<file path="config.mk">
export PLATFORM = ihp-sg13g2
export DESIGN_NAME = mem_wb_elastic_reg
export DESIGN_NICKNAME = d
export VERILOG_FILES = /design/src/rtl/mips_pipe_pkg.sv /design/src/rtl/pipe_skid_buffer.sv /design/src/rtl/mem_wb_elastic_reg.sv
export SDC_FILE = /design/constraint.sdc
export NUM_CORES = 1
export LEC_CHECK = 0
export ABC_AREA = 1
export BUFFER_PORTS_ARGS = -buffer_cell sg13g2_buf_2
export CORE_MARGIN = 22
export CORE_UTILIZATION = 59
export DETAILED_ROUTE_END_ITERATION = 6
export GPL_TIMING_DRIVEN = 1
export PLACE_DENSITY = 0.88
export SLEW_MARGIN = 20
export SYNTH_ARGS = -nofsm -noshare
export SYNTH_HDL_FRONTEND = slang
export SYNTH_SLANG_ARGS = --single-unit
</file>
<file path="constraint.sdc">
create_clock -name i_CLK -period 4.39 [get_ports i_CLK]
set_clock_uncertainty 0.1 [all_clocks]
set_input_delay 0.878 -clock i_CLK [delete_from_list [all_inputs] [get_ports i_CLK]]
set_output_delay 0.878 -clock i_CLK [all_outputs]
set_load 0.01 [all_outputs]
</file>
<file path="src/rtl/mips_pipe_pkg.sv">
// Shared definitions for the MIPS pipeline elastic stages: state encodings and
// the MEM->WB payload width.
package mips_pipe_pkg;

  typedef enum logic [1:0] {
    ST_EMPTY = 2'b00,
    ST_ONE   = 2'b01,
    ST_FULL  = 2'b10
  } skid_state_t;

  // Payload = ALU result + load data + destination + RegWrite + MemtoReg
  function automatic int mem_wb_payload_width(input int data_w, input int addr_w);
    return 2 * data_w + addr_w + 2;
  endfunction

  localparam int MEM_WB_PAYLOAD_W = mem_wb_payload_width(32, 5);

endpackage

</file>
<file path="src/rtl/pipe_skid_buffer.sv">
// Generic 2-entry elastic buffer: main register drives the output, skid register
// absorbs the beat accepted while the consumer stalls. Flush empties both.
module pipe_skid_buffer
  import mips_pipe_pkg::*;
#(
  parameter int PAYLOAD_WIDTH = 8
) (
  input  logic                     i_CLK,
  input  logic                     i_RST,
  input  logic                     i_flush,
  input  logic                     i_valid,
  output logic                     o_ready,
  input  logic [PAYLOAD_WIDTH-1:0] i_payload,
  output logic                     o_valid,
  input  logic                     i_ready,
  output logic [PAYLOAD_WIDTH-1:0] o_payload
);

  skid_state_t              state_r, state_nxt_s;
  logic [PAYLOAD_WIDTH-1:0] main_r, skid_r;
  logic                     in_xfer_s, out_xfer_s;
  logic                     load_main_in_s, load_main_skid_s, load_skid_s;

  // Ready and valid decode registered state only, so no combinational path crosses the stage
  assign o_ready    = (state_r != ST_FULL);
  assign o_valid    = (state_r != ST_EMPTY);
  assign o_payload  = main_r;
  assign in_xfer_s  = i_valid & o_ready;
  assign out_xfer_s = o_valid & i_ready;

  // Next-state and register-load decode; flush overrides every transfer
  always_comb begin
    state_nxt_s      = state_r;
    load_main_in_s   = 1'b0;
    load_main_skid_s = 1'b0;
    load_skid_s      = 1'b0;
    if (i_flush) begin
      state_nxt_s = ST_EMPTY;
    end else begin
      case (state_r)
        ST_EMPTY: begin
          if (in_xfer_s) begin
            state_nxt_s    = ST_ONE;
            load_main_in_s = 1'b1;
          end else begin
            state_nxt_s = ST_EMPTY;
          end
        end
        ST_ONE: begin
          if (in_xfer_s && out_xfer_s) begin
            state_nxt_s    = ST_ONE;
            load_main_in_s = 1'b1;
          end else if (in_xfer_s) begin
            state_nxt_s = ST_FULL;
            load_skid_s = 1'b1;
          end else if (out_xfer_s) begin
            state_nxt_s = ST_EMPTY;
          end else begin
            state_nxt_s = ST_ONE;
          end
        end
        ST_FULL: begin
          if (out_xfer_s) begin
            state_nxt_s      = ST_ONE;
            load_main_skid_s = 1'b1;
          end else begin
            state_nxt_s = ST_FULL;
          end
        end
        default: state_nxt_s = ST_EMPTY;
      endcase
    end
  end

  // State register
  always_ff @(posedge i_CLK or negedge i_RST) begin
    if (!i_RST) state_r <= ST_EMPTY;
    else        state_r <= state_nxt_s;
  end

  // Payload registers hold unless explicitly loaded
  always_ff @(posedge i_CLK or negedge i_RST) begin
    if (!i_RST) begin
      main_r <= {PAYLOAD_WIDTH{1'b0}};
      skid_r <= {PAYLOAD_WIDTH{1'b0}};
    end else begin
      if (load_main_in_s)        main_r <= i_payload;
      else if (load_main_skid_s) main_r <= skid_r;
      if (load_skid_s)           skid_r <= i_payload;
    end
  end

endmodule

</file>
<file path="src/rtl/mem_wb_elastic_reg.sv">
// MEM->WB elastic pipeline register: skid-buffered payload, valid-qualified
// RegWrite, WB result mux and a saturating bubble counter.
module mem_wb_elastic_reg
  import mips_pipe_pkg::*;
#(
  parameter int DATA_WIDTH    = 32,
  parameter int RF_ADDR_WIDTH = 5,
  parameter int CNT_WIDTH     = 16
) (
  input  logic                     i_CLK,
  input  logic                     i_RST,
  input  logic                     i_ValidM,
  output logic                     o_ReadyM,
  input  logic [DATA_WIDTH-1:0]    i_ALUOutM,
  input  logic [DATA_WIDTH-1:0]    i_ReadDataM,
  input  logic [RF_ADDR_WIDTH-1:0] i_WriteRegM,
  input  logic                     i_RegWriteM,
  input  logic                     i_MemtoRegM,
  input  logic                     i_FlushW,
  output logic                     o_ValidW,
  input  logic                     i_ReadyW,
  output logic [DATA_WIDTH-1:0]    o_ALUOutW,
  output logic [DATA_WIDTH-1:0]    o_ReadDataW,
  output logic [RF_ADDR_WIDTH-1:0] o_WriteRegW,
  output logic                     o_RegWriteW,
  output logic                     o_MemtoRegW,
  output logic [DATA_WIDTH-1:0]    o_ResultW,
  input  logic                     i_CntClr,
  output logic [CNT_WIDTH-1:0]     o_BubbleCnt
);

  localparam int PW = mem_wb_payload_width(DATA_WIDTH, RF_ADDR_WIDTH);
  localparam logic [CNT_WIDTH-1:0] CNT_MAX = {CNT_WIDTH{1'b1}};
  localparam logic [CNT_WIDTH-1:0] CNT_ONE = {{(CNT_WIDTH-1){1'b0}}, 1'b1};

  logic [PW-1:0]        in_payload_s, out_payload_s;
  logic                 valid_s, regwrite_s;
  logic [CNT_WIDTH-1:0] cnt_r;

  assign in_payload_s = {i_ALUOutM, i_ReadDataM, i_WriteRegM, i_RegWriteM, i_MemtoRegM};

  pipe_skid_buffer #(
    .PAYLOAD_WIDTH(PW)
  ) u_skid (
    .i_CLK     (i_CLK),
    .i_RST     (i_RST),
    .i_flush   (i_FlushW),
    .i_valid   (i_ValidM),
    .o_ready   (o_ReadyM),
    .i_payload (in_payload_s),
    .o_valid   (valid_s),
    .i_ready   (i_ReadyW),
    .o_payload (out_payload_s)
  );

  assign {o_ALUOutW, o_ReadDataW, o_WriteRegW, regwrite_s, o_MemtoRegW} = out_payload_s;
  // A stale payload after flush must never reach the register file
  assign o_RegWriteW = regwrite_s & valid_s;
  assign o_ValidW    = valid_s;
  assign o_ResultW   = o_MemtoRegW ? o_ReadDataW : o_ALUOutW;
  assign o_BubbleCnt = cnt_r;

  // Saturating bubble counter; clear wins over counting, flush leaves it alone
  always_ff @(posedge i_CLK or negedge i_RST) begin
    if (!i_RST)                          cnt_r <= {CNT_WIDTH{1'b0}};
    else if (i_CntClr)                   cnt_r <= {CNT_WIDTH{1'b0}};
    else if (!valid_s && cnt_r != CNT_MAX) cnt_r <= cnt_r + CNT_ONE;
    else                                 cnt_r <= cnt_r;
  end

endmodule
</file>
* Word-level counts from Yosys, hierarchy flattened
Cells that the tools add are included.
** Cells by class
- Add/subtract/negate cells :: 1
- Equality and inequality tests :: 4
- Muxes and demuxes :: 22
- Bitwise gates (word level) :: 3
- Reductions and logical operators :: 7
** Operators with widths (number)
- 71-bit 2-to-1 mux :: 2
- 16-bit 2-to-1 mux :: 2
- 32-bit 2-to-1 mux :: 1
- 16-bit by 1-bit adder with 16-bit output (second input constant) :: 1
- 16-bit != test (second input constant) :: 1
- 1-bit 2-to-1 mux :: 11
- 2-bit 2-to-1 mux :: 4
- 2-bit case mux with 3 select lines :: 1
- 2-bit nonzero test :: 3
- 1-bit bitwise AND :: 3
- 2-bit by 1-bit equality test with 1-bit output (second input constant) :: 1
- 2-bit equality test (second input constant) :: 1
- 1-bit logical AND :: 2
- 2-bit logical NOT :: 1
- 2-bit != test (second input constant) :: 1
- 1-bit case mux with 2 select lines :: 1
- 1-bit logical NOT :: 1
** Word-level totals
- Bits in registers :: 160
- Output and inout bits :: 121

* Logic depth before layout (Yosys ltp)
Gate-level depths: netlist (run 1).
- Word-level depth :: 7
- Depth in mapped cells :: 12
- Mapped depth without buffers :: 12

* Cells and area by module
A second synthesis (run 1) with hierarchy kept.
** Unflattened totals
- Cells, all modules :: 1033
- Area total of the unflattened synthesis :: 15618.4 um^2
** Modules (own cells, without submodules)
- pipe_skid_buffer :: instances 1, cells each 865, area an instance 13297.7 um^2, seq. area each 7054.4 um^2
- mem_wb_elastic_reg :: instances 1, cells each 168, area an instance 2320.6 um^2, seq. area each 783.8 um^2

* Worst setup path before layout (run 1)
No wires, ideal clock.
- Kind :: input -> register
- Start point :: input port i_ValidM
- End point :: register u_skid.main_r[1] (netlist: u_skid.o_payload[1])
- Arrival :: 1822 ps
- Data required time :: 4166 ps
- Setup slack :: 2344 ps
- Stages :: 10
- Buffers on the path :: 4
- Cell sequence :: inv_1 -> nor3_1 -> nor2b_1 -> buf_1 -> inv_1 -> nand2_1 -> buf_1 -> buf_1 -> buf_1 -> o21ai_1
** On the way
- Longest elaborated chain between the ends :: 6
- Elaborated cells between the ends (all ways) :: 8
** RTL lines
- from (decl) :: line mem_wb_elastic_reg.sv:12 : input logic i_ValidM,
- 1-bit bitwise AND (*) :: line pipe_skid_buffer.sv:28 : assign in_xfer_s = i_valid & o_ready;
- 1-bit logical AND :: line pipe_skid_buffer.sv:50 : if (in_xfer_s && out_xfer_s) begin
- 1-bit 2-to-1 mux :: line pipe_skid_buffer.sv:50
- 1-bit case mux with 2 select lines (*) :: line pipe_skid_buffer.sv:40 : case (state_r)
- 1-bit 2-to-1 mux (*) :: line pipe_skid_buffer.sv:37 : if (i_flush) begin
- 71-bit 2-to-1 mux / 2-bit nonzero test (equally long branches)
- to (signal assigned) :: line pipe_skid_buffer.sv:84 : main_r <= {PAYLOAD_WIDTH{1'b0}};
- to (signal assigned) :: line pipe_skid_buffer.sv:87 : if (load_main_in_s) main_r <= i_payload;
- to (signal assigned) :: line pipe_skid_buffer.sv:88 : else if (load_main_skid_s) main_r <= skid_r;
- to (decl) :: line pipe_skid_buffer.sv:20 : logic [PAYLOAD_WIDTH-1:0] main_r, skid_r;
Mark *: on every way between the ends. The rest lies on a longest branch, timed or not.
A chain may end at the register's enable or synchronous reset.

* Worst setup path after layout (run 1)
- Start point :: input port i_ValidM
- End point :: register u_skid.main_r[15] (netlist: u_skid.o_payload[15])
Same word-level chain as after synthesis.

==> impl_metrics.yaml, run 1 <==
yosys:
  synth_cell_types: 20
  synth-seq-cells: 160
  synth_compound_gate_area_share_pct: 16.0
  synth_simple_gate_area_share_pct: 14.0
  synth_area_leaders: "dfrbpq_1 (56%), o21ai_1 (14%), nand2_1 (6.4%), buf_1 (6.3%), mux2_1 (4.2%)"
  synth.net_count: 980
  ys.warnings.count: 1
  synth_top_cell_area_share_pct: 55.6
  synth_area_sq_um: 14100
  syn_inst: 903
  synth.avg_cell_area_sq_um: 15.6
  synth_xor_area_share_pct: 0
  synth_comb_area_leader: "compound AO/OA/AOI/OAI gates"
  synth.area.mux_share_pct: 4.25
  yosys.area.top_type: "dfrbpq_1"
  ys_seq_area_share_pct: 55.6
finish:
  diodes: 0
  nNetsFinal: 1202
  fillers: 958
  area_growth_pct: 21.8
  drive_gt1_share_pct: 24.2
  final_util_pct: 73.7
clocking:
  h-tree-depth: 5
  cts_resized: 0
  cts_setup_buffers: 0
  hold_buffers: 0
  clock_sinks: 160
  root_buffer: "buf_8"
  cts_buffer_depth: 3
  path_clk_slew_ps: 30
  cts_made_buffers: 49
  tritoncts: "done"
  insertion_delay_ps: 370
worst_setup_path:
  crit_slowest_cell: "nor2b_1"
  crit_start: "i_ValidM"
  cp_common_cell: "buf_1"
  worstSetupPathType: "input pin to register"
  crit_chain: "buf_2 > inv_1 > nor3_1 > nor2b_1 > inv_1 > nand2_1 > buf_1 > buf_1 > buf_1 > buf_1 > o21ai_1 > o21ai_1"
  crit_end: "u_skid.o_payload[15]"
  worst-path-max-fanout: 8
  cpPeakStageDelay_ps: 330
  crit_path_end_kind: "register"
  worstSetupStartpointType: "input pin"
  arrival_ps: 2850
  r2r-end: "u_skid.o_payload[15]"
  r2r_start: "u_skid.state_r[1]"
  regToRegSetupSlack_ps: 2050
  cp.required_ps: 4530
  reg2regPathDepth: 10
timing:
  setup_tns_ps: 0
  max_slew.worst_pin.slew_ps: 418
  hold_viol_final: 0
  rsz0062_at_grt: "false"
  post-route-period-util_pct: 61.6
  fmax_ghz: 0.370
  final-setup-viol-count: 0
  drv_slew: 0
  slew_headroom_pct: 83.3
  min_period_ps: 2700
  drv_fanout: 1
routing:
  drt_iter0_markers: 420
  ant_nets: 0
  drt_drc_violations_left: 0
  wire_per_inst_um: 28.1
  drt-total-wl_um: 31600
  post_drt_via_cell_ratio: 6.11
  vias: 6856
  dr.pass1.iters: 4
die:
  rows: 40
  die-width_um: 199
  io_pins: 198
  die_y_um: 199
  num_tap_cells: 0
  core-area_sq_um: 23300
  die_area_sq_um: 39400
  start_util_pct: 60.5
min_path:
  hold_path_class: "register to register"
placed_design:
  port_buffers: 197
  gp_congestion: 0.547
  place_hpwl_um: 24400
grt:
  antenna_found_initial: 0
  grt_max_degree: 17
  grt_pass1_vias: 6796
  grt_util_all_layers_pct: 10.6
  grt_pass1_wl_um: 47700
  grt_overflow: 0
power:
  ir_drop_mv: 4.06
  finalPower_uw: 4790
  pwr-share-clk_pct: 32.5
  p_comb_share_pct: 14.2
  power.switching_uw: 1000
  internal_power_uw: 3790
  switching_share_pct: 20.9
  power_frac_seq_pct: 53.3
  p_leak_uw: 0.531
  powerDensity_nw_per_um2: 279
status:
  violations: "fanout limit"
  status: "finished, violations left"
flow_run:
  drv_cap: 0
==> cells in the final DEF (no fill, tap or decap), drive strengths merged, types with 3 or more instances in the layout <==
cell type  synthesis  routed
mux2              33      33
nand4              3       3
nand2            147     147
a22oi              3       3
nor2              56      56
nand3             17      17
o21ai            210     210
buf              124     344
inv               93      93
a21oi             34      34
nor3              19      19
dfrbpq           160     160
==> registers in the layout (all words and copies together), names as in the netlist <==
register,flops
o_BubbleCnt,16
u_skid.skid_r,71
u_skid.state_r,2
u_skid.o_payload,71
==> cell usage after synthesis <==
cell type / count
nand2b_1: 1
a21o_1: 1
dfrbpq_1: 160
buf_8: 1
a22oi_1: 3
a21oi_1: 34
buf_4: 1
inv_1: 93
nor2_1: 56
nor3_2: 3
nand3_1: 17
nand2_2: 23
buf_1: 122
nor3_1: 16
nand4_1: 3
o21ai_1: 210
nand2_1: 124
mux2_1: 33
nor2b_1: 1
nor4_1: 1
==> area by class of cell <==
| type | count | area [sq um] | share of cell area, % |
|---|---|---|---|
| Clock buffer | 49 | 1500 | 8.76 |
| Inverter | 93 | 506 | 2.95 |
| Timing Repair Buffer | 295 | 2500 | 14.5 |
| Sequential cell | 160 | 7840 | 45.6 |
| Multi-Input combinational cell | 526 | 4820 | 28.1 |
==> how the worst min path moves through the flow <==
| stage | start | to | slack, ps | depth (start not counted) |
|---|---|---|---|---|
| 2_1_floorplan | u_skid.o_payload[2] | u_skid.o_payload[2] | 170 | 2 |
| 3_3_place_gp | u_skid.skid_r[40] | u_skid.skid_r[40] | 180 | 2 |
| 3_5_place_dp | u_skid.skid_r[34] | u_skid.skid_r[34] | 180 | 2 |
| 4_1_cts | u_skid.skid_r[34] | u_skid.skid_r[34] | 190 | 2 |
| 5_1_grt | u_skid.skid_r[35] | u_skid.skid_r[35] | 200 | 2 |
| 6_report | u_skid.skid_r[55] | u_skid.skid_r[55] | 190 | 2 |
==> power groups by stage <==
stage / sequential [uW] / clock, uW / combinational [uW]
6_report: 2550 / 1560 / 680
2_1_floorplan: 2510 / 0 / 408
4_1_cts: 2560 / 1560 / 685
3_5_place_dp: 2560 / 0 / 677
5_1_grt: 2580 / 1630 / 749
3_3_place_gp: 2560 / 0 / 656
==> layer usage <==
metal	routed length, um	vias to the layer above	track usage (%)
Metal5	33	-	0
Metal4	1100	4	0.102
Metal3	13800	217	16.0
Metal2	16700	3169	27.4
Metal1	-	3466	-
==> through the flow <==
step / hold slack [ps] / instances / setup slack, ps / instance area (sq um)
final: 191 / 1123 / 1690 / 17200
after floorplan: 166 / 903 / 2340 / 14100
after global placement: 180 / 1074 / 1530 / 15700
after CTS: 191 / 1123 / 1670 / 17200
after detailed placement: 183 / 1074 / 1330 / 15700
after global routing: 202 / 1123 / 1520 / 17200
==> kinds of logic after synthesis <==
kind of cell / count (synthesis)
buf+inv: 217
compound gates: 248
simple gates: 245
flops: 160
mux: 33
==> worst max-delay path: cells and delay by family <==
| kind | cells | cell delay (ps) |
|---|---|---|
| simple gates | 3 | 640 |
| buf+inv | 7 | 1120 |
| compound gates | 2 | 210 |
Note: power is estimated with default switching activity, not from simulation.
==> inputs of run 2 (changes only) <==
--- a/config.mk
+++ b/config.mk
@@ -8,10 +8,10 @@
 export ABC_AREA = 1
 export BUFFER_PORTS_ARGS = -buffer_cell sg13g2_buf_2
 export CORE_MARGIN = 22
-export CORE_UTILIZATION = 59
+export CORE_UTILIZATION = 54
 export DETAILED_ROUTE_END_ITERATION = 6
 export GPL_TIMING_DRIVEN = 1
-export PLACE_DENSITY = 0.88
+export PLACE_DENSITY = 0.81
 export SLEW_MARGIN = 20
 export SYNTH_ARGS = -nofsm -noshare
 export SYNTH_HDL_FRONTEND = slang
==> constraint.sdc (replaced) <==
create_clock -name i_CLK -period 2.55 [get_ports i_CLK]
set_clock_uncertainty 0.1 [all_clocks]
set_input_delay 0.51 -clock i_CLK [delete_from_list [all_inputs] [get_ports i_CLK]]
set_output_delay 0.51 -clock i_CLK [all_outputs]
set_load 0.01 [all_outputs]
==> impl_metrics.yaml, run 2 (synthesized netlist as in run 1, its figures left out) <==
timing:
  setup_tns_ps: 0
  rsz0062_at_grt: "false"
  max_slew.worst_pin.slew_ps: 381
  worst_slack_ps: 249
  drv_slew: 0
  post-route-period-util_pct: 90.2
  hold_viol_final: 0
  min_period_ps: 2300
  final-setup-viol-count: 0
  drv_fanout: 1
  fmax_ghz: 0.435
  slew_headroom_pct: 84.8
grt:
  metal4_usage_pct: 0.157
  grt_pass1_vias: 6792
  grt_max_degree: 17
  grt_overflow: 0
  grt_util_all_layers_pct: 9.67
  grt.busiest_layer: "Metal2"
  grt_pass1_wl_um: 47300
  gr-usage-metal2_pct: 24.6
  antenna_found_initial: 0
  use_metal3_pct: 15.0
routing:
  vias: 6781
  dr.pass1.iters: 4
  post_drt_via_cell_ratio: 5.99
  ant_nets: 0
  drt-total-wl_um: 31200
  drt_iter0_markers: 461
  wire_per_inst_um: 27.5
  drt_drc_violations_left: 0
clocking:
  clock_sinks: 160
  cts_buffer_depth: 3
  cts_made_buffers: 49
  cts_resized: 0
  root_buffer: "buf_8"
  tritoncts: "done"
  cts_setup_buffers: 0
  hold_buffers: 0
  insertion_delay_ps: 370
  path_clk_slew_ps: 30
  h-tree-depth: 5
worst_setup_path:
  arrival_ps: 2450
  r2r-end: "o_BubbleCnt[8]"
  worstSetupPathType: "register to register"
  reg2regPathDepth: 12
  worstSetupStartpointType: "register"
  worst-path-max-fanout: 8
  crit_path_end_kind: "register"
  regToRegSetupSlack_ps: 250
  r2r_start: "o_BubbleCnt[0]"
  cp.required_ps: 2690
status:
  status: "finished, violations left"
  violations: "fanout limit"
finish:
  final_common_cell: "o21ai_1"
  drive_gt1_share_pct: 24.3
  nNetsFinal: 1211
  diodes: 0
  area_growth_pct: 22.4
  layout_common_cells: "o21ai_1 (210), buf_2 (200), dfrbpq_1 (160)"
placed_design:
  place_hpwl_um: 24100
  dpl_worst_slack_ps: 129
  port_buffers: 197
  gp_congestion: 0.540
min_path:
  min_to: "u_skid.skid_r[39]"
  hold_path_class: "register to register"
  min_from: "u_skid.skid_r[39]"
  holdPathStages: 2
power:
  p_leak_uw: 0.652
  ir_drop_mv: 8.46
  powerDensity_nw_per_um2: 478
  finalPower_uw: 8230
die:
  die_area_sq_um: 42200
  rows: 42
  start_util_pct: 55.0
  core-area_sq_um: 25600
  io_pins: 198
  die_y_um: 206
  num_tap_cells: 0
  die-width_um: 206
flow_run:
  drv_cap: 0
run 2: cell types whose count changed in the layout (fill, tap and decap cells not counted):
cell,before,now
buf_2,197,200
buf_1,98,104
run 2: worst max path at each step:
stage | from | endpoint | slack (ps)
finish | o_BubbleCnt[0] | o_BubbleCnt[8] | 250
global route | o_BubbleCnt[2] | o_BubbleCnt[8] | 60
CTS | o_BubbleCnt[0] | o_BubbleCnt[8] | 270
detailed placement | i_FlushW | u_skid.o_payload[21] | 130
global placement | i_ValidM | u_skid.o_payload[10] | 320
floorplan | o_BubbleCnt[0] | o_BubbleCnt[14] | 820
run 2: final cells by class:
cell class / instances / area [sq um]
Fill cell: 1224 / 8360
Sequential cell: 160 / 7840
Timing Repair Buffer: 304 / 2570
Inverter: 93 / 506
Clock buffer: 49 / 1500
Multi-Input combinational cell: 526 / 4820
run 2: power by group:
part | internal (uW) | switching (uW)
combinational | 514 | 649
clock | 1860 | 822
sequential | 4160 | 230
run 2: critical path: stages, from the launching register on:
cell      delay, ps
dfrbpq_1        230
nand2_2          80
nor3_2          140
nand4_1         200
nor3_2          180
nand4_1         270
nor3_2          170
nand3_1         180
nand2_2          70
buf_1           160
buf_1           200
nand3_1         130
nand2_2          60
run 2: layer usage:
metal   share of wire [%]  wire, um  up-vias
Metal3                 44     13700      163
Metal2                 53     16600     3145
Metal4                2.7       852        0
Metal5                  0         0        -
Metal1                  -         -     3473
run 2: stage by stage:
step | hold WS [ps] | area [sq um] | util (%) | std cells
2_1_floorplan | 166 | 14100 | - | 903
3_3_place_gp | 178 | 15700 | 61.5 | 1083
3_5_place_dp | 186 | 15700 | 61.5 | 1083
4_1_cts | 193 | 17200 | 67.3 | 1132
5_1_grt | 186 | 17200 | 67.3 | 1132
6_report | 190 | 17200 | 67.3 | 1132
==> inputs of run 3 (changes only) <==
--- a/config.mk
+++ b/config.mk
@@ -6,8 +6,8 @@
 export NUM_CORES = 1
 export LEC_CHECK = 0
 export ABC_AREA = 1
-export BUFFER_PORTS_ARGS = -buffer_cell sg13g2_buf_2
-export CORE_MARGIN = 22
+export BUFFER_PORTS_ARGS = -buffer_cell sg13g2_buf_4
+export CORE_MARGIN = 20
 export CORE_UTILIZATION = 54
 export DETAILED_ROUTE_END_ITERATION = 6
 export GPL_TIMING_DRIVEN = 1
==> impl_metrics.yaml, run 3 (synthesized netlist as in run 1, its figures left out) <==
worst_setup_path:
  cp.required_ps: 2700
  crit_family: "simple AND/OR/NAND/NOR gates"
  cp_num_buf_inv: 2
  worstSetupStartpointType: "register"
  crit_chain: "nand2_2 > nor3_2 > nand4_1 > nor3_2 > nand4_1 > nor3_2 > nand3_1 > nand2_2 > buf_1 > buf_1 > nand3_1 > nand2_2"
  cpPeakStageDelay_ps: 250
  crit_path_end_kind: "register"
  arrival_ps: 2430
  worstSetupPathType: "register to register"
  crit_slowest_cell: "dfrbpq_1"
  worst-path-max-fanout: 6
grt:
  grt_overflow: 0
  antenna_found_initial: 0
  grt_pass1_vias: 6794
  grt_util_all_layers_pct: 10.2
  grt_pass1_wl_um: 47300
  grt_max_degree: 17
power:
  finalPower_uw: 8470
  ir_drop_mv: 11.5
  p_leak_uw: 0.621
  powerDensity_nw_per_um2: 462
die:
  rows: 42
  start_util_pct: 55.0
  die_y_um: 202
  core-area_sq_um: 25600
  num_tap_cells: 0
  die-width_um: 202
  io_pins: 198
  die_area_sq_um: 40600
routing:
  drt-total-wl_um: 31100
  drt_drc_violations_left: 0
  route.metal4.wl_um: 1070
  wire_per_inst_um: 27.4
  drt_iter0_markers: 390
  top_layer: "Metal4"
  vias: 6781
  ant_nets: 0
  dr.pass1.iters: 4
  wl_metal2_um: 16500
  metal3_length_um: 13600
  post_drt_via_cell_ratio: 5.97
finish:
  final_util_pct: 71.6
  drive_gt1_share_pct: 24.1
  diodes: 0
  final_common_cell: "o21ai_1"
  nNetsFinal: 1214
  layout_common_cells: "o21ai_1 (210), buf_4 (197), dfrbpq_1 (160)"
  register_area_sq_um: 7840
  multi_input_area_sq_um: 4820
  area_growth_pct: 30.1
  fillers: 1115
clocking:
  insertion_delay_ps: 370
  cts_made_buffers: 49
  hold_buffers: 0
  path_clk_slew_ps: 30
  clock_sinks: 160
  tritoncts: "done"
  cts_resized: 0
  h-tree-depth: 5
  root_buffer: "buf_8"
  cts_buffer_depth: 3
  cts_setup_buffers: 0
timing:
  drv_fanout: 1
  post-route-period-util_pct: 89.7
  final-setup-viol-count: 0
  setup_tns_ps: 0
  fmax_ghz: 0.437
  rsz0062_at_grt: "false"
  drv_slew: 0
  hold_viol_final: 0
  max_slew.worst_pin.slew_ps: 351
  slew_headroom_pct: 86.0
  min_period_ps: 2290
min_path:
  hold_path_class: "register to register"
placed_design:
  port_buffers: 197
  place_hpwl_um: 24400
  gp_congestion: 0.524
flow_run:
  drv_cap: 0
status:
  status: "finished, violations left"
  violations: "fanout limit"
[run 3: cell types whose count changed in the layout (fill, tap and decap cells not counted), sizes merged]
cell and change:
buf +3
[run 3: stage by stage]
step           hold slack, ps  instances  setup WS, ps  area (sq um)
2_1_floorplan             166        903           817         14100
3_3_place_gp              180       1086           397         16800
3_5_place_dp              184       1086           307         16800
4_1_cts                   190       1135           285         18300
5_1_grt                   202       1135           116         18300
6_report                  191       1135           264         18300
[run 3: worst paths after layout]
kind	startpoint	endpoint	slack, ps	cells after the start
hold / removal	u_skid.skid_r[35]	u_skid.skid_r[35]	190	2
setup / recovery	o_BubbleCnt[0]	o_BubbleCnt[6]	260	12
max in group asynchronous	i_RST	u_skid.skid_r[69]	1370	4
hold reg to reg	u_skid.skid_r[35]	u_skid.skid_r[35]	190	2
min in group asynchronous	i_RST	o_BubbleCnt[10]	260	1
setup reg to reg	o_BubbleCnt[0]	o_BubbleCnt[6]	260	12
[run 3: area by class of cell]
class,instances,area share (%)
repair buffers,307,20.0
clock buffers,49,8.20
flip-flops and latches,160,42.8
multi-input cells,526,26.3
inverters,93,2.76
[run 3: per-layer routing]
metal   up-vias  global-route usage (%)
Metal3      176                    15.8
Metal5        -                       0
Metal2     3121                    26.4
Metal4        0                       0
Metal1     3484                       -
[run 3: worst register-to-register path, stage delays in order, from the launching register on]
cell	delay [ps]
dfrbpq_1	250
nand2_2	110
nor3_2	130
nand4_1	230
nor3_2	180
nand4_1	250
nor3_2	150
nand3_1	150
nand2_2	110
buf_1	150
buf_1	160
nand3_1	120
nand2_2	60
[run 3: report_power, final]
part	internal [uW]	switching, uW
logic	722	662
registers	4160	239
clock network	1860	826
total	6740	1730
